This design was run with modified .lib files in place of the original ASAP7 PDK's. Gate delays, capacitances and power were changed (see the excerpt below), so these are not the results of the original ASAP7. The PDK's .lef, .gds and wire RC files are unchanged.

`config.mk`:
```
export PLATFORM = asap7
export DESIGN_NAME = pipe_hazard_ctrl
export DESIGN_NICKNAME = d
export VERILOG_FILES = /design/src/rtl/pipe_pkg.sv /design/src/rtl/fwd_sel.sv /design/src/rtl/pipe_hazard_ctrl.sv
export SDC_FILE = /design/constraint.sdc
export NUM_CORES = 1
export LEC_CHECK = 0
export BC_NLDM_LIB_FILES = /design/modified/asap7sc7p5t_AO_RVT_FF_nldm_211120.lib /design/modified/asap7sc7p5t_INVBUF_RVT_FF_nldm_220122.lib /design/modified/asap7sc7p5t_OA_RVT_FF_nldm_211120.lib /design/modified/asap7sc7p5t_SIMPLE_RVT_FF_nldm_211120.lib /design/modified/asap7sc7p5t_SEQ_RVT_FF_nldm_220123.lib
export BUFFER_PORTS_ARGS = -buffer_cell BUFx4_ASAP7_75t_R
export CAP_MARGIN = 25
export CORE_MARGIN = 1
export CORE_UTILIZATION = 53
export CORNER = BC
export CTS_BUF_LIST = BUFx16f_ASAP7_75t_R
export DETAILED_ROUTE_END_ITERATION = 10
export GPL_TIMING_DRIVEN = 0
export PLACE_DENSITY = 0.82
export SLEW_MARGIN = 10
export SYNTH_ARGS = -nofsm -noshare
export SYNTH_HDL_FRONTEND = slang
export SYNTH_HIERARCHICAL = 1
export SYNTH_MINIMUM_KEEP_SIZE = 0
export SYNTH_SLANG_ARGS = --single-unit
```
`constraint.sdc`:
```
# times in ps, capacitances in fF
create_clock -name clk -period 250 [get_ports clk]
set_clock_uncertainty 10 [all_clocks]
set_input_delay 12.5 -clock clk [delete_from_list [all_inputs] [get_ports clk]]
set_output_delay 12.5 -clock clk [all_outputs]
set_load 2 [all_outputs]
```
`src/rtl/pipe_pkg.sv`:
```
// Shared types and constants for the pipeline hazard controller.
package pipe_pkg;

  typedef enum logic [1:0] {
    RUN      = 2'd0,
    MEM_WAIT = 2'd1,
    ERROR    = 2'd2
  } state_e;

  localparam logic [1:0] FWD_RF      = 2'b00;
  localparam logic [1:0] FWD_EXE     = 2'b01;
  localparam logic [1:0] FWD_MEM_ALU = 2'b10;
  localparam logic [1:0] FWD_MEM_LD  = 2'b11;

  localparam logic [4:0] REG_ZERO = 5'd0;

endpackage

```
`src/rtl/fwd_sel.sv`:
```
// Operand forwarding select for one ID-stage source register.
module fwd_sel
  import pipe_pkg::*;
(
  input  logic [4:0] src_i,
  input  logic       exe_wreg_i,
  input  logic       exe_m2reg_i,
  input  logic [4:0] exe_rn_i,
  input  logic       mem_wreg_i,
  input  logic       mem_m2reg_i,
  input  logic [4:0] mem_rn_i,
  output logic [1:0] sel_o
);

  // A load still in EXE has no data yet; it is covered by the load-use stall instead.
  always_comb begin
    sel_o = FWD_RF;
    if (src_i != REG_ZERO) begin
      if (exe_wreg_i && !exe_m2reg_i && (exe_rn_i == src_i)) begin
        sel_o = FWD_EXE;
      end else if (mem_wreg_i && (mem_rn_i == src_i)) begin
        sel_o = mem_m2reg_i ? FWD_MEM_LD : FWD_MEM_ALU;
      end
    end
  end

endmodule

```
`src/rtl/pipe_hazard_ctrl.sv`:
```
// Stall/flush/forwarding controller for the 5-stage pipeline, including the
// data-memory wait sequencer with timeout and a saturating stall counter.
module pipe_hazard_ctrl
  import pipe_pkg::*;
#(
  parameter int WAIT_MAX = 16,
  parameter int CNT_W    = 16
) (
  input  logic             clk,
  input  logic             clr,
  input  logic [4:0]       id_rs,
  input  logic [4:0]       id_rt,
  input  logic             id_use_rs,
  input  logic             id_use_rt,
  input  logic             id_branch_taken,
  input  logic [4:0]       exe_rn,
  input  logic [4:0]       mem_rn,
  input  logic             exe_wreg,
  input  logic             exe_m2reg,
  input  logic             mem_wreg,
  input  logic             mem_m2reg,
  input  logic             mem_wmem,
  input  logic             dmem_ready,
  output logic             pc_en,
  output logic             if_id_en,
  output logic             id_exe_en,
  output logic             exe_mem_en,
  output logic             id_exe_bubble,
  output logic             mem_wb_bubble,
  output logic             if_id_flush,
  output logic             dmem_req,
  output logic [1:0]       fwd_a,
  output logic [1:0]       fwd_b,
  output logic             mem_err,
  output logic [CNT_W-1:0] stall_cnt
);

  localparam int WCNT_W = $clog2(WAIT_MAX);
  localparam logic [WCNT_W-1:0] WAIT_LAST = WCNT_W'(WAIT_MAX - 1);

  state_e             state_q, state_d;
  logic [WCNT_W-1:0]  wait_cnt_q, wait_cnt_d;
  logic               mem_err_q, mem_err_d;
  logic [CNT_W-1:0]   stall_cnt_q, stall_cnt_d;

  logic       mem_acc, freeze, load_use;
  logic [1:0] sel_a, sel_b;

  fwd_sel u_fwd_rs (
    .src_i       (id_rs),
    .exe_wreg_i  (exe_wreg),
    .exe_m2reg_i (exe_m2reg),
    .exe_rn_i    (exe_rn),
    .mem_wreg_i  (mem_wreg),
    .mem_m2reg_i (mem_m2reg),
    .mem_rn_i    (mem_rn),
    .sel_o       (sel_a)
  );

  fwd_sel u_fwd_rt (
    .src_i       (id_rt),
    .exe_wreg_i  (exe_wreg),
    .exe_m2reg_i (exe_m2reg),
    .exe_rn_i    (exe_rn),
    .mem_wreg_i  (mem_wreg),
    .mem_m2reg_i (mem_m2reg),
    .mem_rn_i    (mem_rn),
    .sel_o       (sel_b)
  );

  assign mem_acc  = mem_m2reg | mem_wmem;
  assign freeze   = (state_q == ERROR) | (mem_acc & ~dmem_ready);
  assign load_use = exe_wreg & exe_m2reg & (exe_rn != REG_ZERO) &
                    ((id_use_rs & (exe_rn == id_rs)) | (id_use_rt & (exe_rn == id_rt)));

  always_comb begin
    pc_en         = 1'b1;
    if_id_en      = 1'b1;
    id_exe_en     = 1'b1;
    exe_mem_en    = 1'b1;
    id_exe_bubble = 1'b0;
    mem_wb_bubble = 1'b0;
    if_id_flush   = 1'b0;
    dmem_req      = 1'b0;
    fwd_a         = FWD_RF;
    fwd_b         = FWD_RF;
    if (clr) begin
      pc_en         = 1'b0;
      if_id_en      = 1'b0;
      id_exe_en     = 1'b0;
      exe_mem_en    = 1'b0;
      id_exe_bubble = 1'b1;
      mem_wb_bubble = 1'b1;
    end else begin
      dmem_req = mem_acc & (state_q != ERROR);
      fwd_a    = sel_a;
      fwd_b    = sel_b;
      if (freeze) begin
        pc_en         = 1'b0;
        if_id_en      = 1'b0;
        id_exe_en     = 1'b0;
        exe_mem_en    = 1'b0;
        mem_wb_bubble = 1'b1;
      end else if (load_use) begin
        pc_en         = 1'b0;
        if_id_en      = 1'b0;
        id_exe_bubble = 1'b1;
      end else begin
        if_id_flush = id_branch_taken;
      end
    end
  end

  always_comb begin
    state_d    = state_q;
    wait_cnt_d = wait_cnt_q;
    case (state_q)
      RUN: begin
        if (mem_acc && !dmem_ready) begin
          state_d    = MEM_WAIT;
          wait_cnt_d = WCNT_W'(1);
        end
      end
      MEM_WAIT: begin
        if (dmem_ready) begin
          state_d = RUN;
        end else if (wait_cnt_q == WAIT_LAST) begin
          state_d = ERROR;
        end else begin
          wait_cnt_d = wait_cnt_q + WCNT_W'(1);
        end
      end
      default: state_d = ERROR;
    endcase
    mem_err_d   = mem_err_q | (state_d == ERROR);
    stall_cnt_d = stall_cnt_q;
    if (!pc_en && (stall_cnt_q != {CNT_W{1'b1}})) begin
      stall_cnt_d = stall_cnt_q + CNT_W'(1);
    end
  end

  always_ff @(posedge clk) begin
    if (clr) begin
      state_q     <= RUN;
      wait_cnt_q  <= '0;
      mem_err_q   <= 1'b0;
      stall_cnt_q <= '0;
    end else begin
      state_q     <= state_d;
      wait_cnt_q  <= wait_cnt_d;
      mem_err_q   <= mem_err_d;
      stall_cnt_q <= stall_cnt_d;
    end
  end

  assign mem_err   = mem_err_q;
  assign stall_cnt = stall_cnt_q;

endmodule

```
`asap7_excerpts/config.mk`:
```
# From asap7/config.mk (excerpt)
# A value set with ?= is a default, which the design's own settings replace.
export DONT_USE_CELLS          = *x1p*_ASAP7* *xp*_ASAP7*
export DONT_USE_CELLS          += SDF* ICG*
export MIN_ROUTING_LAYER       ?= M2
export MIN_CLK_ROUTING_LAYER   ?= M4
export MAX_ROUTING_LAYER       ?= M7
```
`asap7_excerpts/tech.lef`:
```
# From asap7/lef/asap7_tech_1x_201209.lef (excerpt)
LAYER M2
  TYPE ROUTING ;
  DIRECTION HORIZONTAL ;
  WIDTH 0.018 ;
  PITCH 0.045 0.036 ;
END M2
LAYER M3
  TYPE ROUTING ;
  DIRECTION VERTICAL ;
  PITCH 0.036 ;
  WIDTH 0.018 ;
END M3
LAYER M4
  TYPE ROUTING ;
  DIRECTION HORIZONTAL ;
  PITCH 0.048 ;
  WIDTH 0.024 ;
END M4
LAYER M5
  TYPE ROUTING ;
  DIRECTION VERTICAL ;
  PITCH 0.048 ;
  WIDTH 0.024 ;
END M5
LAYER M6
  TYPE ROUTING ;
  DIRECTION HORIZONTAL ;
  PITCH 0.064 ;
  WIDTH 0.032 ;
END M6
LAYER M7
  TYPE ROUTING ;
  DIRECTION VERTICAL ;
  PITCH 0.064 ;
  WIDTH 0.032 ;
  TYPE ROUTING ;
  DIRECTION VERTICAL ;
END M7
# From asap7/lef/asap7sc7p5t_28_R_1x_220121a.lef (excerpt)
SITE asap7sc7p5t
  CLASS CORE ;
  SIZE 0.054 BY 0.270 ;
END asap7sc7p5t
```
`asap7_excerpts/setRC.tcl`:
```
# From asap7/setRC.tcl (excerpt)
# Resistance in kohm and capacitance in fF, per um of wire. Final timing uses extracted values instead.
set_layer_rc -layer M2 -resistance 4.62311E-02 -capacitance 1.84542E-01
set_layer_rc -layer M3 -resistance 3.63251E-02 -capacitance 1.53955E-01
set_layer_rc -layer M4 -resistance 2.03083E-02 -capacitance 1.89434E-01
set_layer_rc -layer M5 -resistance 1.93005E-02 -capacitance 1.71593E-01
set_layer_rc -layer M6 -resistance 1.18619E-02 -capacitance 1.76146E-01
set_layer_rc -layer M7 -resistance 1.25311E-02 -capacitance 1.47030E-01
set_wire_rc -signal -resistance 3.23151E-02 -capacitance 1.73323E-01
set_wire_rc -clock -resistance 5.13971E-02 -capacitance 1.44549E-01
```
`asap7_excerpts/modified/cells.lib`:
```
/* modified .lib: these are not the original PDK's values */
/* Excerpt of the modified library that the flow read. Cells: for some kinds of gate, the type with
   the most total area after synthesis (run 1). It also covers part of the worst setup path after
   synthesis (run 1). Some of that path's arcs have their delay table, with only the index points
   near the path's slews and loads. Where several tables fit an arc's edges, the slowest sets its
   delay; tables that set no delay on this path are left out. Further tables are examples, with
   their first few index points only. Units and nominal conditions, the same in each file, are given
   once. Everything else is left out. */
/* /design/modified/asap7sc7p5t_AO_RVT_FF_nldm_211120.lib (modified) */
library (asap7sc7p5t_AO_RVT_FF_nldm_211120) {
  delay_model : table_lookup;
  capacitive_load_unit (1,ff);
  leakage_power_unit : "1pW";
  time_unit : "1ps";
  voltage_unit : "1V";
  nom_voltage : 0.77;
  lu_table_template (delay_template_7x7_x1) {
    variable_1 : input_net_transition;
    variable_2 : total_output_net_capacitance;
  }
  cell (AO21x1_ASAP7_75t_R) {
    area : 0.08748;
    leakage_power () {
      value : 150.908;
    }
    pin (Y) {
      direction : output;
      function : "(A1 * A2) + (B)";
      max_capacitance : 46.08;
    }
    pin (A1) {
      direction : input;
      capacitance : 0.644808;
      rise_capacitance : 0.644808;
      fall_capacitance : 0.636061;
    }
    pin (A2) {
      direction : input;
      capacitance : 0.65954;
      rise_capacitance : 0.65954;
      fall_capacitance : 0.659361;
    }
    pin (B) {
      direction : input;
      capacitance : 0.659842;
      rise_capacitance : 0.651891;
      fall_capacitance : 0.659842;
    }
  }
  cell (AO22x2_ASAP7_75t_R) {
    area : 0.1458;
    pin (Y) {
      direction : output;
      function : "(A1 * A2) + (B1 * B2)";
      max_capacitance : 92.16;
      timing () {
        related_pin : "B1";
        timing_sense : positive_unate;
        timing_type : combinational;
        when : "(!A1 * A2 * B2)";
        cell_fall (delay_template_7x7_x1) {
          index_1 ("5, 10");
          index_2 ("1.44, 2.88, 5.76");
          values ( \
            "19.0281, 21.5776, 25.7779", \
            "20.4579, 23.007, 27.2191" \
          );
        }
      }
    }
    pin (A1) {
      direction : input;
      capacitance : 0.595612;
      rise_capacitance : 0.595612;
      fall_capacitance : 0.595241;
    }
    pin (A2) {
      direction : input;
      capacitance : 0.647341;
      rise_capacitance : 0.639606;
      fall_capacitance : 0.647341;
    }
    pin (B1) {
      direction : input;
      capacitance : 0.633756;
      rise_capacitance : 0.633756;
      fall_capacitance : 0.62591;
    }
    pin (B2) {
      direction : input;
      capacitance : 0.674717;
      rise_capacitance : 0.674717;
      fall_capacitance : 0.674679;
    }
  }
}
/* /design/modified/asap7sc7p5t_INVBUF_RVT_FF_nldm_220122.lib (modified) */
library (asap7sc7p5t_INVBUF_RVT_FF_nldm_211120) {
  lu_table_template (delay_template_7x7_x1) {
    variable_1 : input_net_transition;
    variable_2 : total_output_net_capacitance;
  }
  power_lut_template (power_template_7x7_x1) {
    variable_1 : input_transition_time;
    variable_2 : total_output_net_capacitance;
  }
  cell (BUFx2_ASAP7_75t_R) {
    area : 0.0729;
    leakage_power () {
      value : 84.3692;
    }
    pin (Y) {
      direction : output;
      function : "A";
      max_capacitance : 92.16;
    }
    pin (A) {
      direction : input;
      capacitance : 0.623205;
      rise_capacitance : 0.623205;
      fall_capacitance : 0.622842;
    }
  }
  cell (BUFx6f_ASAP7_75t_R) {
    area : 0.1458;
    pin (Y) {
      direction : output;
      function : "A";
      max_capacitance : 184.32;
      timing () {
        related_pin : "A";
        timing_sense : positive_unate;
        timing_type : combinational;
        cell_fall (delay_template_7x7_x1) {
          index_1 ("5, 10, 20");
          index_2 ("5.76, 11.52, 23.04");
          values ( \
            "13.8247, 16.675, 21.7314", \
            "15.5835, 18.4548, 23.501", \
            "18.8081, 21.6268, 26.6702" \
          );
        }
      }
    }
    pin (A) {
      direction : input;
      capacitance : 1.43981;
      rise_capacitance : 1.43981;
      fall_capacitance : 1.43599;
    }
  }
  cell (INVx1_ASAP7_75t_R) {
    area : 0.04374;
    leakage_power () {
      value : 57.4045;
    }
    pin (Y) {
      direction : output;
      function : "!A";
      max_capacitance : 46.08;
      timing () {
        related_pin : "A";
        timing_sense : negative_unate;
        timing_type : combinational;
        cell_rise (delay_template_7x7_x1) {
          index_1 ("5, 10");
          index_2 ("0.72, 1.44");
          values ( \
            "4.32437, 5.96865", \
            "5.55498, 7.36882" \
          );
        }
      }
      internal_power () {
        related_pin : "A";
        rise_power (power_template_7x7_x1) {
          index_1 ("5, 10");
          index_2 ("0.72, 1.44");
          values ( \
            "0.159236, 0.163999", \
            "0.153317, 0.156183" \
          );
        }
      }
    }
    pin (A) {
      direction : input;
      capacitance : 0.663205;
      rise_capacitance : 0.663168;
      fall_capacitance : 0.663205;
    }
  }
}
/* /design/modified/asap7sc7p5t_OA_RVT_FF_nldm_211120.lib (modified) */
library (asap7sc7p5t_OA_RVT_FF_nldm_211120) {
  lu_table_template (delay_template_7x7_x1) {
    variable_1 : input_net_transition;
    variable_2 : total_output_net_capacitance;
  }
  cell (OA211x2_ASAP7_75t_R) {
    area : 0.11664;
    leakage_power () {
      value : 229.628;
    }
    pin (Y) {
      direction : output;
      function : "(A1 * B * C) + (A2 * B * C)";
      max_capacitance : 92.16;
      timing () {
        related_pin : "A1";
        timing_sense : positive_unate;
        timing_type : combinational;
        cell_rise (delay_template_7x7_x1) {
          index_1 ("5, 10");
          index_2 ("1.44, 2.88");
          values ( \
            "17.2295, 19.7967", \
            "18.493, 20.9751" \
          );
        }
      }
    }
    pin (A1) {
      direction : input;
      capacitance : 0.633164;
      rise_capacitance : 0.627868;
      fall_capacitance : 0.633164;
    }
    pin (A2) {
      direction : input;
      capacitance : 0.66739;
      rise_capacitance : 0.666978;
      fall_capacitance : 0.66739;
    }
    pin (B) {
      direction : input;
      capacitance : 0.51131;
      rise_capacitance : 0.51131;
      fall_capacitance : 0.50344;
    }
    pin (C) {
      direction : input;
      capacitance : 0.523295;
      rise_capacitance : 0.523295;
      fall_capacitance : 0.513796;
    }
  }
}
/* /design/modified/asap7sc7p5t_SIMPLE_RVT_FF_nldm_211120.lib (modified) */
library (asap7sc7p5t_SIMPLE_RVT_FF_nldm_250407) {
  lu_table_template (delay_template_7x7) {
    variable_1 : input_net_transition;
    variable_2 : total_output_net_capacitance;
  }
  power_lut_template (power_template_7x7) {
    variable_1 : input_transition_time;
    variable_2 : total_output_net_capacitance;
  }
  cell (AND3x1_ASAP7_75t_R) {
    area : 0.08748;
    cell_leakage_power : 119.937;
    leakage_power () {
      value : 119.937;
    }
    pin (Y) {
      direction : output;
      function : "(A * B * C)";
      max_capacitance : 46.08;
    }
    pin (A) {
      direction : input;
      capacitance : 0.594523;
      rise_capacitance : 0.593704;
      fall_capacitance : 0.594523;
    }
    pin (B) {
      direction : input;
      capacitance : 0.557327;
      rise_capacitance : 0.557327;
      fall_capacitance : 0.547161;
    }
    pin (C) {
      direction : input;
      capacitance : 0.587329;
      rise_capacitance : 0.587329;
      fall_capacitance : 0.576465;
    }
  }
  cell (AND3x2_ASAP7_75t_R) {
    area : 0.10206;
    pin (Y) {
      direction : output;
      function : "(A * B * C)";
      max_capacitance : 92.16;
      timing () {
        related_pin : "B";
        timing_sense : positive_unate;
        timing_type : combinational;
        cell_rise (delay_template_7x7) {
          index_1 ("5, 10, 20");
          index_2 ("1.44, 2.88");
          values ( \
            "14.7532, 16.8623", \
            "15.452, 17.5612", \
            "16.8928, 19.0016" \
          );
        }
      }
    }
    pin (A) {
      direction : input;
      capacitance : 0.595255;
      rise_capacitance : 0.594471;
      fall_capacitance : 0.595255;
    }
    pin (B) {
      direction : input;
      capacitance : 0.557225;
      rise_capacitance : 0.557225;
      fall_capacitance : 0.547229;
    }
    pin (C) {
      direction : input;
      capacitance : 0.587421;
      rise_capacitance : 0.587421;
      fall_capacitance : 0.576645;
    }
  }
  cell (NAND2x1_ASAP7_75t_R) {
    area : 0.08748;
    cell_leakage_power : 155.539;
    leakage_power () {
      value : 155.539;
    }
    pin (Y) {
      direction : output;
      function : "(!A) + (!B)";
      max_capacitance : 46.08;
      timing () {
        related_pin : "A";
        timing_sense : negative_unate;
        timing_type : combinational;
        cell_rise (delay_template_7x7) {
          index_1 ("5, 10, 20");
          index_2 ("0.72, 1.44, 2.88");
          values ( \
            "8.45288, 10.6353, 14.8777", \
            "10.2394, 12.4349, 16.7062", \
            "13.4008, 16.0131, 20.4528" \
          );
        }
      }
    }
    pin (A) {
      direction : input;
      capacitance : 0.895553;
      rise_capacitance : 0.895553;
      fall_capacitance : 0.867607;
    }
    pin (B) {
      direction : input;
      capacitance : 0.896856;
      rise_capacitance : 0.89552;
      fall_capacitance : 0.896856;
    }
  }
  cell (NOR2x1_ASAP7_75t_R) {
    area : 0.08748;
    cell_leakage_power : 73.3966;
    leakage_power () {
      value : 73.3966;
    }
    pin (Y) {
      direction : output;
      function : "(!A * !B)";
      max_capacitance : 46.08;
      timing () {
        related_pin : "A";
        timing_sense : negative_unate;
        timing_type : combinational;
        cell_rise (delay_template_7x7) {
          index_1 ("5, 10, 20");
          index_2 ("0.72, 1.44, 2.88");
          values ( \
            "6.17799, 7.89804, 11.2622", \
            "7.28769, 9.06264, 12.4437", \
            "8.71734, 10.8336, 14.5904" \
          );
        }
      }
    }
    pin (A) {
      direction : input;
      capacitance : 1.03497;
      rise_capacitance : 1.00011;
      fall_capacitance : 1.03497;
    }
    pin (B) {
      direction : input;
      capacitance : 1.04898;
      rise_capacitance : 1.04898;
      fall_capacitance : 1.04712;
    }
  }
  cell (OR4x1_ASAP7_75t_R) {
    area : 0.10206;
    cell_leakage_power : 67.6072;
    leakage_power () {
      value : 67.6072;
    }
    pin (Y) {
      direction : output;
      function : "(A) + (B) + (C) + (D)";
      max_capacitance : 46.08;
      timing () {
        related_pin : "A";
        timing_sense : positive_unate;
        timing_type : combinational;
        cell_fall (delay_template_7x7) {
          index_1 ("20, 40");
          index_2 ("0.72, 1.44, 2.88");
          values ( \
            "20.363, 22.6549, 26.41", \
            "24.265, 26.6376, 30.4602" \
          );
        }
      }
    }
    pin (A) {
      direction : input;
      capacitance : 0.597806;
      rise_capacitance : 0.597806;
      fall_capacitance : 0.596396;
    }
    pin (B) {
      direction : input;
      capacitance : 0.558417;
      rise_capacitance : 0.547951;
      fall_capacitance : 0.558417;
    }
    pin (C) {
      direction : input;
      capacitance : 0.557224;
      rise_capacitance : 0.545696;
      fall_capacitance : 0.557224;
    }
    pin (D) {
      direction : input;
      capacitance : 0.573703;
      rise_capacitance : 0.56117;
      fall_capacitance : 0.573703;
    }
  }
  cell (XNOR2x2_ASAP7_75t_R) {
    area : 0.16038;
    cell_leakage_power : 321.079;
    leakage_power () {
      value : 321.079;
    }
    pin (Y) {
      direction : output;
      function : "(A * B) + (!A * !B)";
      max_capacitance : 92.16;
      timing () {
        related_pin : "A";
        timing_sense : non_unate;
        timing_type : combinational;
        cell_rise (delay_template_7x7) {
          index_1 ("5, 10, 20");
          index_2 ("1.44, 2.88");
          values ( \
            "20.5279, 22.7727", \
            "21.6718, 23.9219", \
            "23.6738, 25.921" \
          );
        }
      }
      internal_power () {
        related_pin : "B";
        rise_power (power_template_7x7) {
          index_1 ("5, 10, 20");
          index_2 ("1.44, 2.88");
          values ( \
            "0.973758, 0.989125", \
            "0.964455, 0.978903", \
            "0.958816, 0.973552" \
          );
        }
      }
    }
    pin (A) {
      direction : input;
      capacitance : 1.13635;
      rise_capacitance : 1.12962;
      fall_capacitance : 1.13635;
    }
    pin (B) {
      direction : input;
      capacitance : 1.06506;
      rise_capacitance : 1.06506;
      fall_capacitance : 0.964128;
    }
  }
}
/* /design/modified/asap7sc7p5t_SEQ_RVT_FF_nldm_220123.lib (modified) */
library (asap7sc7p5t_SEQ_RVT_FF_nldm_220123) {
  lu_table_template (delay_template_7x7) {
    variable_1 : input_net_transition;
    variable_2 : total_output_net_capacitance;
  }
  power_lut_template (passive_power_template_7x1) {
    variable_1 : input_transition_time;
  }
  cell (DFFHQNx1_ASAP7_75t_R) {
    area : 0.2916;
    leakage_power () {
      value : 185.359;
    }
    pin (QN) {
      direction : output;
      function : "IQN";
      max_capacitance : 46.08;
      timing () {
        related_pin : "CLK";
        timing_sense : non_unate;
        timing_type : rising_edge;
        cell_fall (delay_template_7x7) {
          index_1 ("5, 10");
          index_2 ("2.88, 5.76");
          values ( \
            "35.7463, 43.3659", \
            "37.0617, 44.6804" \
          );
        }
      }
    }
    pin (CLK) {
      direction : input;
      capacitance : 0.652512;
      rise_capacitance : 0.646811;
      fall_capacitance : 0.652512;
      internal_power () {
        when : "(!D * !QN)";
        fall_power (passive_power_template_7x1) {
          index_1 ("5, 10");
          values ( \
            "0.788333, 0.78197" \
          );
        }
      }
    }
    pin (D) {
      direction : input;
      capacitance : 0.776687;
      rise_capacitance : 0.776687;
      fall_capacitance : 0.77407;
    }
    ff (IQN,IQNN) {
      clocked_on : "CLK";
      next_state : "!D";
    }
  }
}
```
(results with the modified .lib)
Word level (Yosys, flattened, before mapping)
Cells that the tools add are included.
Widths: inputs -> output; s select.
{"block": "classes", "reduce_logical": 16, "mux": 31, "n_addsub": 2, "bitwise": 12, "n_eq_ne": 13}
{"operator": "$mux 2", "n": 11}
{"operator": "$eq 5x5->1", "n": 4}
{"operator": "$add 16x1->16 const B", "n": 1}
{"operator": "$ne 16x16->1 const B", "n": 1}
{"operator": "$mux 1", "n": 15}
{"operator": "$reduce_bool 5->1", "n": 3}
{"operator": "$mux 4", "n": 3}
{"operator": "$ne 2x2->1 const B", "n": 4}
{"operator": "$pmux 4 s2", "n": 1}
{"operator": "$and 1x1->1", "n": 7}
{"operator": "$logic_and 1x1->1", "n": 7}
{"operator": "$add 4x1->4 const B", "n": 1}
{"operator": "$eq 2x2->1 const B", "n": 2}
{"operator": "$eq 4x4->1 const B", "n": 1}
{"operator": "$or 1x1->1", "n": 4}
{"operator": "$pmux 2 s2", "n": 1}
{"operator": "$reduce_and 4->1", "n": 1}
{"operator": "$logic_not 1->1", "n": 3}
{"operator": "$eq 2x1->1 const B", "n": 1}
{"operator": "$logic_not 2->1", "n": 1}
{"operator": "$reduce_bool 2->1", "n": 1}
{"operator": "$not 1->1", "n": 1}
{"block": "totals", "reg_bits": 23, "in_bits": 31}

Logic depth before layout (Yosys ltp)
Gate-level depths: netlist (run 1).
{"block": "logic_depth", "ltp_word": 9, "depth_mapped": 9}

By module
The synthesis (run 1) kept the hierarchy.
{"mod": "pipe_hazard_ctrl", "area_per_inst_um2": 20.543, "instances": 1, "cells_each": 171, "seq_area_each_um2": 6.707}
{"mod": "fwd_sel", "area_per_inst_um2": 2.726, "instances": 2, "cells_each": 23, "seq_area_each_um2": 0.000}

Worst setup path after synthesis (run 1)
OpenSTA, ideal clock, no wires.
{"block": "synth_path", "path_kind": "reg-to-reg", "start": "register stall_cnt_q[0], in the netlist stall_cnt[0]", "end": "register stall_cnt_q[4], in the netlist stall_cnt[4]", "t_arrival_ps": 188.0, "synth_period_minus_slack_ps": 210.9, "n_path_buf": 3, "required_ps": 227.1, "slack_ps": 39.1, "path_stages_with_launch": 10, "setup_ps": 12.9, "cell_sequence": "DFFHQNx1 -> OR4x1 -> BUFx6f -> OR4x1 -> AND2x2 -> AO22x2 -> BUFx6f -> BUFx12f -> NAND2x1 -> AND3x2"}
{"block": "synth_between", "elab_chain_cells": 2}
{"element": "start, declared", "line_no": "pipe_hazard_ctrl.sv:44", "source": "logic [CNT_W-1:0] stall_cnt_q, stall_cnt_d;"}
{"element": "start signal, assigned", "line_no": "pipe_hazard_ctrl.sv:152", "source": "stall_cnt_q <= stall_cnt_d;"}
{"element": "branches (longest 2 deep; another with $add 16x1->16)"}
Parallel ways; which one is timed is not known.
A chain may end at the register's enable or synchronous reset.

Final worst setup path (run 1)
{"block": "layout_path", "start": "register state_q[1]", "end": "output port pc_en"}
{"block": "layout_between", "elab_chain_cells": 4}
{"element": "start, declared", "line_no": "pipe_hazard_ctrl.sv:41", "source": "state_e state_q, state_d;"}
{"element": "start signal, assigned", "line_no": "pipe_hazard_ctrl.sv:149", "source": "state_q <= state_d;"}
{"element": "$eq 2x2->1", "line_no": "pipe_hazard_ctrl.sv:72", "source": "assign freeze = (state_q == ERROR) | (mem_acc & ~dmem_ready);"}
{"element": "$or 1x1->1", "line_no": "pipe_hazard_ctrl.sv:72"}
{"element": "$mux 1", "line_no": "pipe_hazard_ctrl.sv:98", "source": "if (freeze) begin"}
{"element": "$mux 1", "line_no": "pipe_hazard_ctrl.sv:87", "source": "if (clr) begin"}
{"element": "end, declared", "line_no": "pipe_hazard_ctrl.sv:24", "source": "output logic pc_en,"}
Every way passes these cells.

Cells and area after synthesis (run 1), for the excerpt's cell types
{"lib_cell": "DFFHQNx1", "n": 23, "area_um2": 6.707}
{"lib_cell": "XNOR2x2", "n": 17, "area_um2": 2.726}
{"lib_cell": "INVx1", "n": 34, "area_um2": 1.487}
{"lib_cell": "AO21x1", "n": 16, "area_um2": 1.400}
{"lib_cell": "AND3x1", "n": 15, "area_um2": 1.312}
{"lib_cell": "NAND2x1", "n": 10, "area_um2": 0.875}
{"lib_cell": "NOR2x1", "n": 10, "area_um2": 0.875}
{"lib_cell": "OA211x2", "n": 7, "area_um2": 0.816}
{"lib_cell": "OR4x1", "n": 7, "area_um2": 0.714}
{"lib_cell": "AND3x2", "n": 6, "area_um2": 0.612}
{"lib_cell": "AO22x2", "n": 3, "area_um2": 0.437}
{"lib_cell": "BUFx2", "n": 5, "area_um2": 0.364}
{"lib_cell": "BUFx6f", "n": 2, "area_um2": 0.292}
{"lib_cell": "types not in the excerpt (18)", "n": 62, "area_um2": 7.377}
{"lib_cell": "total", "n": 217, "area_um2": 25.996}

Cell delays on the worst setup path before layout (run 1)
OpenSTA, ideal clock, no wires.
{"block": "synth_path_start", "path_kind": "reg-to-reg", "launch_clock_arrival_ps": 0.0}
{"lib_cell": "DFFHQNx1", "arc": "CLK -> QN", "edges": "rise -> fall", "input_transition_ps": 0.0, "load_fF": 4.02, "cell_delay_ps": 37.5, "out_arrival_ps": 37.5}
{"lib_cell": "OR4x1", "arc": "A -> Y", "edges": "fall -> fall", "input_transition_ps": 25.9, "load_fF": 1.44, "cell_delay_ps": 23.8, "out_arrival_ps": 61.3}
{"lib_cell": "BUFx6f", "arc": "A -> Y", "edges": "fall -> fall", "input_transition_ps": 11.1, "load_fF": 5.98, "cell_delay_ps": 16.0, "out_arrival_ps": 77.3}
{"lib_cell": "OR4x1", "arc": "B -> Y", "edges": "fall -> fall", "input_transition_ps": 8.9, "load_fF": 2.65, "cell_delay_ps": 25.0, "out_arrival_ps": 102.3}
{"lib_cell": "AND2x2", "arc": "B -> Y", "edges": "fall -> fall", "input_transition_ps": 15.7, "load_fF": 0.63, "cell_delay_ps": 11.6, "out_arrival_ps": 114.0}
{"lib_cell": "AO22x2", "arc": "B1 -> Y", "edges": "fall -> fall", "input_transition_ps": 3.9, "load_fF": 1.44, "cell_delay_ps": 18.7, "out_arrival_ps": 132.6}
{"lib_cell": "BUFx6f", "arc": "A -> Y", "edges": "fall -> fall", "input_transition_ps": 8.5, "load_fF": 8.60, "cell_delay_ps": 16.5, "out_arrival_ps": 149.1}
{"lib_cell": "BUFx12f", "arc": "A -> Y", "edges": "fall -> fall", "input_transition_ps": 11.1, "load_fF": 7.91, "cell_delay_ps": 15.4, "out_arrival_ps": 164.6}
{"lib_cell": "NAND2x1", "arc": "A -> Y", "edges": "fall -> rise", "input_transition_ps": 7.9, "load_fF": 0.56, "cell_delay_ps": 9.0, "out_arrival_ps": 173.5}
{"lib_cell": "AND3x2", "arc": "B -> Y", "edges": "rise -> rise", "input_transition_ps": 9.8, "load_fF": 0.78, "cell_delay_ps": 14.5, "out_arrival_ps": 188.0}
{"block": "synth_capture", "t_arrival_ps": 188.0, "required_ps": 227.1, "slack_ps": 39.1}

(results with the modified .lib)
==> qor.yml, run 1 <==
sta:
  worstMarginPinSlew_ps: 37.6
  setup_viol: 0
  min_period_ps: 224
  relSlewSlack_pct: 88.2
  final.setup.worst_slack_ps: 25.9
  hold_viol_final: 0
  rsz0062_at_grt: "no"
  final.setup.tns_ps: 0
  holdWs_ps: 4.99
  drv_slew: 0
  layout_worst_path_cycle_share_pct: 89.7
  max_freq_mhz: 4460
die:
  initial_core_util_pct: 55.3
  core_um2: 47.0
  num_rows: 25
  io_pins: 60
  die_h_um: 9.00
  die_w_um: 9.00
  die-area_um2: 81.1
synthesis:
  synth_top_area_cell: "DFFHQNx1"
  yosysTopAreaCellShare_pct: 25.8
  synth.distinct_cells: 31
  synth.avg_cell_area_um2: 0.120
  syn_nets: 248
  syn_area_um2: 26.0
  ys_ff_latch: 23
  yosys_warnings: 34
  netlist_instances: 217
  ys_top_cells_by_area: "DFFHQNx1 (26%), XNOR2x2 (10%), INVx1 (5.7%)"
  yosysSeqAreaShare_pct: 25.8
critical_path:
  cp_max_fo: 8
  arrival_ps: 202
  criticalPathCategory: "reg2out"
  cp.required_ps: 228
  crit_path_start_kind: "flop"
  cp-end-kind: "primary output"
clock_network:
  numClockSinks: 23
  cts-root-buf: "BUFx16f"
  clk_pin_slew_ps: 11
  cts_buffers: 3
  insertion_delay_ps: 30
  htree_levels: 1
  clk_path_buf_depth: 2
  cts_resized: 0
  cts_tree: "done"
route:
  ant_nets: 0
  wl_m4_um: 55
  vias: 2103
  wirelength_um: 521
  remaining_drc_errors: 0
  drtIter0Drc: 49
  drt-wirelength-per-cell_um: 1.57
  top_layer: "M5"
  avgViaCountPerCell: 6.35
  m3_length_um: 244
  first_pass_iters: 4
  wl_m2_um: 178
layout:
  seq_area_um2: 6.71
  final.fill_count: 261
  multiInputGateArea_um2: 16.7
  drive_above_1_share_pct: 45.9
  layout.nets: 313
  antenna_cells: 0
  syn_to_final_growth_pct: 32.9
hold_path:
  hold_class: "in2reg"
power_and_ir_drop:
  ir_worst_vdd_mv: 3.68
  power_density_mw_per_mm2: 11700
  p_leak_uw: 0.0369
grt:
  grtUsageTotal_pct: 8.32
  grt_pass1_wl_um: 863
  overflow: 0
  grt_max_degree: 14
  grt_pass1_vias: 2087
placement:
  dpl.hpwl_um: 441
  io_buffers: 58
  pre_cts_slack_ps: 29.3
  gp_congestion: 0.536
run:
  maxCapViolCount: 0
outcome:
  status: "finished, final reports clean"
## routing by layer
| layer | global-route usage (%) | vias to the layer above |
|---|---|---|
| M6 | 0 | 0 |
| M3 | 16.3 | 132 |
| M5 | 4.42 | 0 |
| M7 | 0 | - |
| M1 | - | 855 |
| M4 | 3.23 | 46 |
| M2 | 16.9 | 1070 |
## worst paths after layout
kind | slack [ps] | depth (start not counted) | from | endpoint
worst min register to register | 26 | 1 | stall_cnt[15] | stall_cnt[15]
worst min-delay path | 5 | 3 | clr | stall_cnt[11]
worst max-delay path | 26 | 7 | state_q[1] | pc_en
worst max register to register | 30 | 9 | stall_cnt[0] | stall_cnt[5]
## report_power, final
part           leakage, uW  switching [uW]  internal, uW
registers          0.00464            4.64           155
logic               0.0312            42.5          50.2
clock network      0.00104            63.6          88.8
## cells in the final DEF, fill, tap and decap left out, drive strengths merged, types with 5 or more instances in the layout
| cell | count |
|---|---|
| AND2 | 15 |
| AND3 | 21 |
| AND4 | 7 |
| AO21 | 16 |
| AOI21 | 5 |
| BUF | 72 |
| DFFHQN | 23 |
| INV | 36 |
| NAND2 | 10 |
| NOR2 | 10 |
| OA211 | 7 |
| OR3 | 6 |
| OR4 | 7 |
| OR5 | 5 |
| XNOR2 | 25 |
## area by class of cell
type | count | area share (%)
clock buffers | 3 | 2.78
multi-input cells | 150 | 48.4
clock inverters | 1 | 0.211
well taps | 50 | 4.22
repair buffers | 60 | 17.6
inverters | 35 | 4.47
plain buffers | 9 | 2.91
flip-flops and latches | 23 | 19.4
## logic make-up after synthesis
family                    after synthesis  share of synthesized area, %
AOI/OAI and AO/OA                      41                          17.7
xor gates and xnor gates               26                          16.5
buffers and inverters                  44                          9.81
DFF                                    23                          25.8
and+or+nand+nor                        83                          30.2
## timing repair
item,CTS,global route
setup buffers,0,0
hold endpoints to repair,4,0
hold buffers,2,0
## sequential cells by signal, summed over array words and instances (netlist names)
signal      flops
stall_cnt      16
wait_cnt_q      4
state_q         2
mem_err         1
## worst max-delay path: stages, from the launching register on
cell and delay (ps):
DFFHQNx1 44, INVx1 12, AO221x1 24, BUFx3 16, AO21x1 24, INVx2 15
BUFx2 17, BUFx4 18
## cells in the mapped netlist
cell,n
INVx1,34
DFFHQNx1,23
XNOR2x2,17
AO21x1,16
AND3x1,15
AND2x2,13
NAND2x1,10
NOR2x1,10
XNOR2x1,8
OA211x2,7
OR4x1,7
AND3x2,6
OR3x1,6
AND4x1,5
AOI21x1,5
BUFx2,5
OR5x1,5
OAI21x1,4
AO22x2,3
AND2x4,2
AND4x2,2
AOI22x1,2
BUFx6f,2
OA222x2,2
OR2x2,2
AO221x1,1
AO32x1,1
BUFx12f,1
BUFx3,1
INVx2,1
XOR2x2,1
## through the flow
stage	cell area, um2	utilization, %	power (uW)	cells
finish	34.6	73.5	405	331
global route	34.6	73.5	414	331
CTS	34.6	73.5	406	331
detailed placement	33.4	71.0	257	325
global placement	33.4	71.0	256	325
floorplan	26.0	-	221	217
No activity file was read; power rests on OpenSTA's default activity.
==> inputs of run 2 (changes only) <==
--- a/config.mk
+++ b/config.mk
@@ -14,6 +14,7 @@
 export CTS_BUF_LIST = BUFx16f_ASAP7_75t_R
 export DETAILED_ROUTE_END_ITERATION = 10
 export GPL_TIMING_DRIVEN = 0
+export MAX_ROUTING_LAYER = M5
 export PLACE_DENSITY = 0.82
 export SLEW_MARGIN = 10
 export SYNTH_ARGS = -nofsm -noshare
(results with the modified .lib)
==> run 2 against run 1 <==
Critical path depth did not move; cell count stayed put; global-route usage up 2.5 points; critical endpoint unchanged; largest power group unchanged; highest routed layer unchanged.
==> qor.yml, run 2 (synthesis results as in run 1) <==
clock_network:
  numClockSinks: 23  # unchanged
  cts_setup_buffers: 0  # unchanged
  cts_buffers: 3  # unchanged
  htree_levels: 1  # unchanged
  cts-root-buf: "BUFx16f"
  clk_pin_slew_ps: 11  # about the same
  insertion_delay_ps: 31  # about the same
  clk_path_buf_depth: 2  # unchanged
  cts_tree: "done"
route:
  remaining_drc_errors: 0  # unchanged
  ant_nets: 0  # unchanged
  drt-wirelength-per-cell_um: 1.58  # +0.58%
  avgViaCountPerCell: 6.44  # +1.4%
  wirelength_um: 524  # +0.58%
  first_pass_iters: 2  # -2
  drtIter0Drc: 34  # -31%
  vias: 2133  # +1.4%
layout:
  instances_no_fill: 331  # unchanged
  layout.cells.most_common_list: "BUFx4 (58), INVx1 (34), DFFHQNx1 (23)"
  utilization_pct: 73.5  # unchanged
  fin_area_um2: 34.6  # unchanged
  layout_commonest_cell: "BUFx4"
  seq_area_um2: 6.71  # unchanged
  final.fill_count: 261  # unchanged
  antenna_cells: 0  # unchanged
  layout.nets: 313  # unchanged
  drive_above_1_share_pct: 45.9  # unchanged
  multiInputGateArea_um2: 16.7  # unchanged
  syn_to_final_growth_pct: 32.9  # unchanged
  largest_reg_flops: 16  # unchanged
grt:
  grt_pass1_wl_um: 870  # +0.81%
  grt_max_degree: 14  # unchanged
  grtUsageTotal_pct: 10.9  # +2.5 points
  grt_pass1_vias: 2071  # -0.77%
  overflow: 0  # unchanged
die:
  die_h_um: 9.00  # unchanged
  core_um2: 47.0  # unchanged
  die_w_um: 9.00  # unchanged
  die-area_um2: 81.1  # unchanged
  num_rows: 25  # unchanged
  initial_core_util_pct: 55.3  # unchanged
  io_pins: 60  # unchanged
critical_path:
  regToRegSetupSlack_ps: 30  # about the same
  arrival_ps: 202  # about the same
  cp.required_ps: 228  # about the same
  crit_path_start_kind: "flop"
  cp-end-kind: "primary output"
  criticalPathCategory: "reg2out"
  cp_max_fo: 8  # unchanged
power_and_ir_drop:
  p_leak_uw: 0.0369  # unchanged
  power_density_mw_per_mm2: 11700  # +0.11%
  ir_worst_vdd_mv: 3.69  # +0.21%
sta:
  max_freq_mhz: 4460  # about the same
  drv_slew: 0  # unchanged
  hold_viol_final: 0  # unchanged
  rsz0062_at_grt: "no"
  setup_viol: 0  # unchanged
  worstMarginPinSlew_ps: 38.2  # +0.611 ps
  layout_worst_path_cycle_share_pct: 89.7  # about the same
  min_period_ps: 224  # +0.178 ps
  final.setup.tns_ps: 0  # unchanged
  holdWs_ps: 5.03  # +0.0404 ps
  relSlewSlack_pct: 88.1  # -0.19 points
placement:
  io_buffers: 58  # unchanged
  dp_cells: 325  # unchanged
  dpl.hpwl_um: 441  # unchanged
  place_area_um2: 33.4  # unchanged
  gp_congestion: 0.602  # +12%
run:
  maxCapViolCount: 0  # unchanged
hold_path:
  hold_class: "in2reg"
outcome:
  status: "finished, final reports clean"
## run 2: report_power, final
| part | internal, uW | switching, uW |
|---|---|---|
| logic | 50.2 | 42.7 |
| clock network | 88.8 | 63.9 |
| registers | 155 | 4.64 |
## run 2: stage by stage
step	power [uW]	setup WS (ps)
after global placement	256	29.7
after CTS	406	25.5
after global routing	414	18.2
after floorplan	221	39.1
final	406	25.7
after detailed placement	257	29.2
## run 2: timing repair
item,CTS,global route
resized for setup,0,0
endpoints found under the hold margin,4,0
hold buffers,2,0
## run 2: path summary, 6_finish.rpt
| kind | start | endpoint | cells past startpoint |
|---|---|---|---|
| max reg2reg | stall_cnt[0] | stall_cnt[5] | 9 |
| max | state_q[1] | pc_en | 7 |
| min reg2reg | stall_cnt[15] | stall_cnt[15] | 1 |
| min | clr | stall_cnt[15] | 3 |
## run 2: final cells by class
class	instances	share of cell area (%)
sequential	23	19.4
inverter	35	4.47
clock buffer	3	2.78
clock inverter	1	0.211
multi-input combinational	150	48.4
buffer	9	2.91
tap	50	4.22
timing repair buffer	60	17.6
## run 2: worst max-delay path, cell delays in order, from the launching register on
cell and delay (ps):
DFFHQNx1 44, INVx1 11, AO221x1 23, BUFx3 16, AO21x1 24, INVx2 15
BUFx2 17, BUFx4 18
## run 2: metal layers
metal,GRT usage [%],routed length (um),vias to the layer above
M1,-,-,856
M2,17.4,189,1107
M3,16.7,253,128
M4,2.76,46,42
M5,3.87,35,0
M6,-,0,0
M7,-,0,-
==> inputs of run 3 (changes only) <==
--- a/config.mk
+++ b/config.mk
@@ -8,7 +8,7 @@
 export BC_NLDM_LIB_FILES = /design/modified/asap7sc7p5t_AO_RVT_FF_nldm_211120.lib /design/modified/asap7sc7p5t_INVBUF_RVT_FF_nldm_220122.lib /design/modified/asap7sc7p5t_OA_RVT_FF_nldm_211120.lib /design/modified/asap7sc7p5t_SIMPLE_RVT_FF_nldm_211120.lib /design/modified/asap7sc7p5t_SEQ_RVT_FF_nldm_220123.lib
 export BUFFER_PORTS_ARGS = -buffer_cell BUFx4_ASAP7_75t_R
 export CAP_MARGIN = 25
-export CORE_MARGIN = 1
+export CORE_ASPECT_RATIO = 1.4
 export CORE_UTILIZATION = 53
 export CORNER = BC
 export CTS_BUF_LIST = BUFx16f_ASAP7_75t_R
(results with the modified .lib)
==> run 3 against run 2 <==
Sequential power about the same; power down 1.0%; core utilization decreased by 0.46 points; largest cell class unchanged.
==> qor.yml, run 3 (synthesis results as in run 1) <==
layout:
  fin_area_um2: 34.8  # +0.76%
  largest_reg_flops: 16  # unchanged
  utilization_pct: 73.0  # -0.46 points
  final.fill_count: 257  # -1.5%
  layout_commonest_cell: "BUFx4"
  layout.cells.most_common_list: "BUFx4 (58), INVx1 (35), DFFHQNx1 (23)"
  drive_above_1_share_pct: 45.6  # -0.36 points
  layout.nets: 313  # unchanged
  antenna_cells: 0  # unchanged
  syn_to_final_growth_pct: 33.9
grt:
  overflow: 0  # unchanged
  grt_max_degree: 13  # -1
  grtUsageTotal_pct: 11.0  # +0.18 points
  grt_pass1_wl_um: 862  # -0.92%
  grt_pass1_vias: 2021  # -2.4%
die:
  die_w_um: 7.92  # -12%
  die-area_um2: 81.5  # +0.50%
  core_um2: 47.7  # +1.4%
  initial_core_util_pct: 54.5  # -0.76 points
  num_rows: 30  # +20%
  io_pins: 60  # unchanged
  die_h_um: 10.3  # +14%
sta:
  drv_slew: 0  # unchanged
  min_period_ps: 222  # -2.59 ps
  layout_worst_path_cycle_share_pct: 88.7  # -1.0 points
  hold_viol_final: 0  # unchanged
  final.setup.tns_ps: 0  # unchanged
  worstMarginPinSlew_ps: 40.2  # +1.93 ps
  relSlewSlack_pct: 87.5  # -0.60 points
  max_freq_mhz: 4510  # +1.2%
  rsz0062_at_grt: "no"
  setup_viol: 0  # unchanged
  final.setup.worst_slack_ps: 28.3  # +2.59 ps
clock_network:
  clk_path_buf_depth: 2  # unchanged
  htree_levels: 1  # unchanged
  cts_resized: 0  # unchanged
  insertion_delay_ps: 30  # about the same
  cts_tree: "done"
  cts_buffers: 3  # unchanged
  clk_pin_slew_ps: 10  # about the same
  numClockSinks: 23  # unchanged
  cts-root-buf: "BUFx16f"
critical_path:
  cp.required_ps: 228  # about the same
  r2r_cells: 9  # unchanged
  r2r_end: "stall_cnt[5]"
  cp-end-kind: "primary output"
  arrival_ps: 199  # -3 ps
  cp_max_fo: 8  # unchanged
  criticalPathCategory: "reg2out"
  regToRegSetupSlack_ps: 29  # about the same
  r2r-start: "stall_cnt[0]"
  crit_path_start_kind: "flop"
placement:
  io_buffers: 58  # unchanged
  dpl.hpwl_um: 466  # +5.8%
  pre_cts_slack_ps: 27.6  # -1.53 ps
  place_area_um2: 33.7  # +0.87%
  gp_congestion: 0.631  # +4.8%
run:
  maxCapViolCount: 0  # unchanged
hold_path:
  worstHoldPathCells: 3  # unchanged
  hold_class: "in2reg"
  min_to: "stall_cnt[15]"
  worstHoldStart: "clr"
route:
  wirelength_um: 543  # +3.6%
  vias: 2017  # -5.4%
  remaining_drc_errors: 0  # unchanged
  first_pass_iters: 3  # +1
  ant_nets: 0  # unchanged
  avgViaCountPerCell: 5.91  # -8.2%
  drtIter0Drc: 34  # unchanged
  drt-wirelength-per-cell_um: 1.59  # +0.59%
power_and_ir_drop:
  swShare_pct: 26.9  # -0.51 points
  ir_worst_vdd_mv: 10.0  # +170%
  p_comb_share_pct: 23.3  # +0.4 points
  p_leak_uw: 0.0368  # -0.16%
  power_density_mw_per_mm2: 11500  # -1.7%
  switchingPower_uw: 108  # -2.8%
  internal_power_uw: 293  # -0.31%
  p_seq_share_pct: 39.9  # +0.5 points
  p_clk_share_pct: 36.8  # -0.8 points
outcome:
  status: "finished, final reports clean"
[run 3: metrics by stage]
| stage | std cells | hold WS, ps | total power [uW] |
|---|---|---|---|
| floorplan | 217 | 10.7 | 221 |
| global placement | 335 | 24.2 | 256 |
| detailed placement | 335 | 24.5 | 257 |
| CTS | 341 | 5.86 | 403 |
| global route | 341 | 6.95 | 410 |
| finish | 341 | 6.17 | 402 |
[run 3: worst max-delay path by stage]
stage | start | endpoint | slack (ps) | depth (start not counted)
after CTS | state_q[1] | pc_en | 28 | 7
after global routing | state_q[1] | pc_en | 22 | 7
after global placement | stall_cnt[0] | stall_cnt[5] | 28 | 9
after detailed placement | stall_cnt[0] | stall_cnt[5] | 28 | 9
after floorplan | stall_cnt[0] | stall_cnt[4] | 39 | 9
final | state_q[1] | pc_en | 28 | 7
[run 3: critical path, stage by stage (launching register included)]
cell and delay, ps:
DFFHQNx1 44, INVx1 11, AO221x1 23, BUFx3 16, AO21x1 23, INVx2 14, BUFx2 17, BUFx4 18
[run 3: final cells by class]
class                   instances  area [um2]  area share [%]
multi-input cells             150        16.7            48.1
flip-flops and latches         23        6.71            19.3
repair buffers                 60        6.07            17.4
well taps                      60        1.75            5.03
inverters                      35        1.55            4.44
plain buffers                   9        1.01            2.89
clock buffers                   3       0.962            2.76
clock inverters                 1      0.0437           0.126
[run 3: routing by layer]
metal,routed length (um),up-vias,global-route usage (%)
M6,0,0,-
M3,306,109,20.3
M5,21,0,3.33
M7,0,-,-
M2,167,1034,13.6
M4,47,22,3.13
M1,-,852,-
[run 3: power by group through the flow]
stage / combinational [uW] / clock (uW) / sequential [uW]
after floorplan: 57.4 / 0 / 164
after global placement: 92.2 / 0 / 164
after detailed placement: 93.1 / 0 / 164
after CTS: 93.8 / 149 / 160
after global routing: 96.9 / 153 / 160
final: 93.5 / 148 / 160
[run 3: repair_timing]
action                                 CTS  global route
endpoints found under the hold margin    4             0
hold buffers                             2             0
setup buffers                            0             0
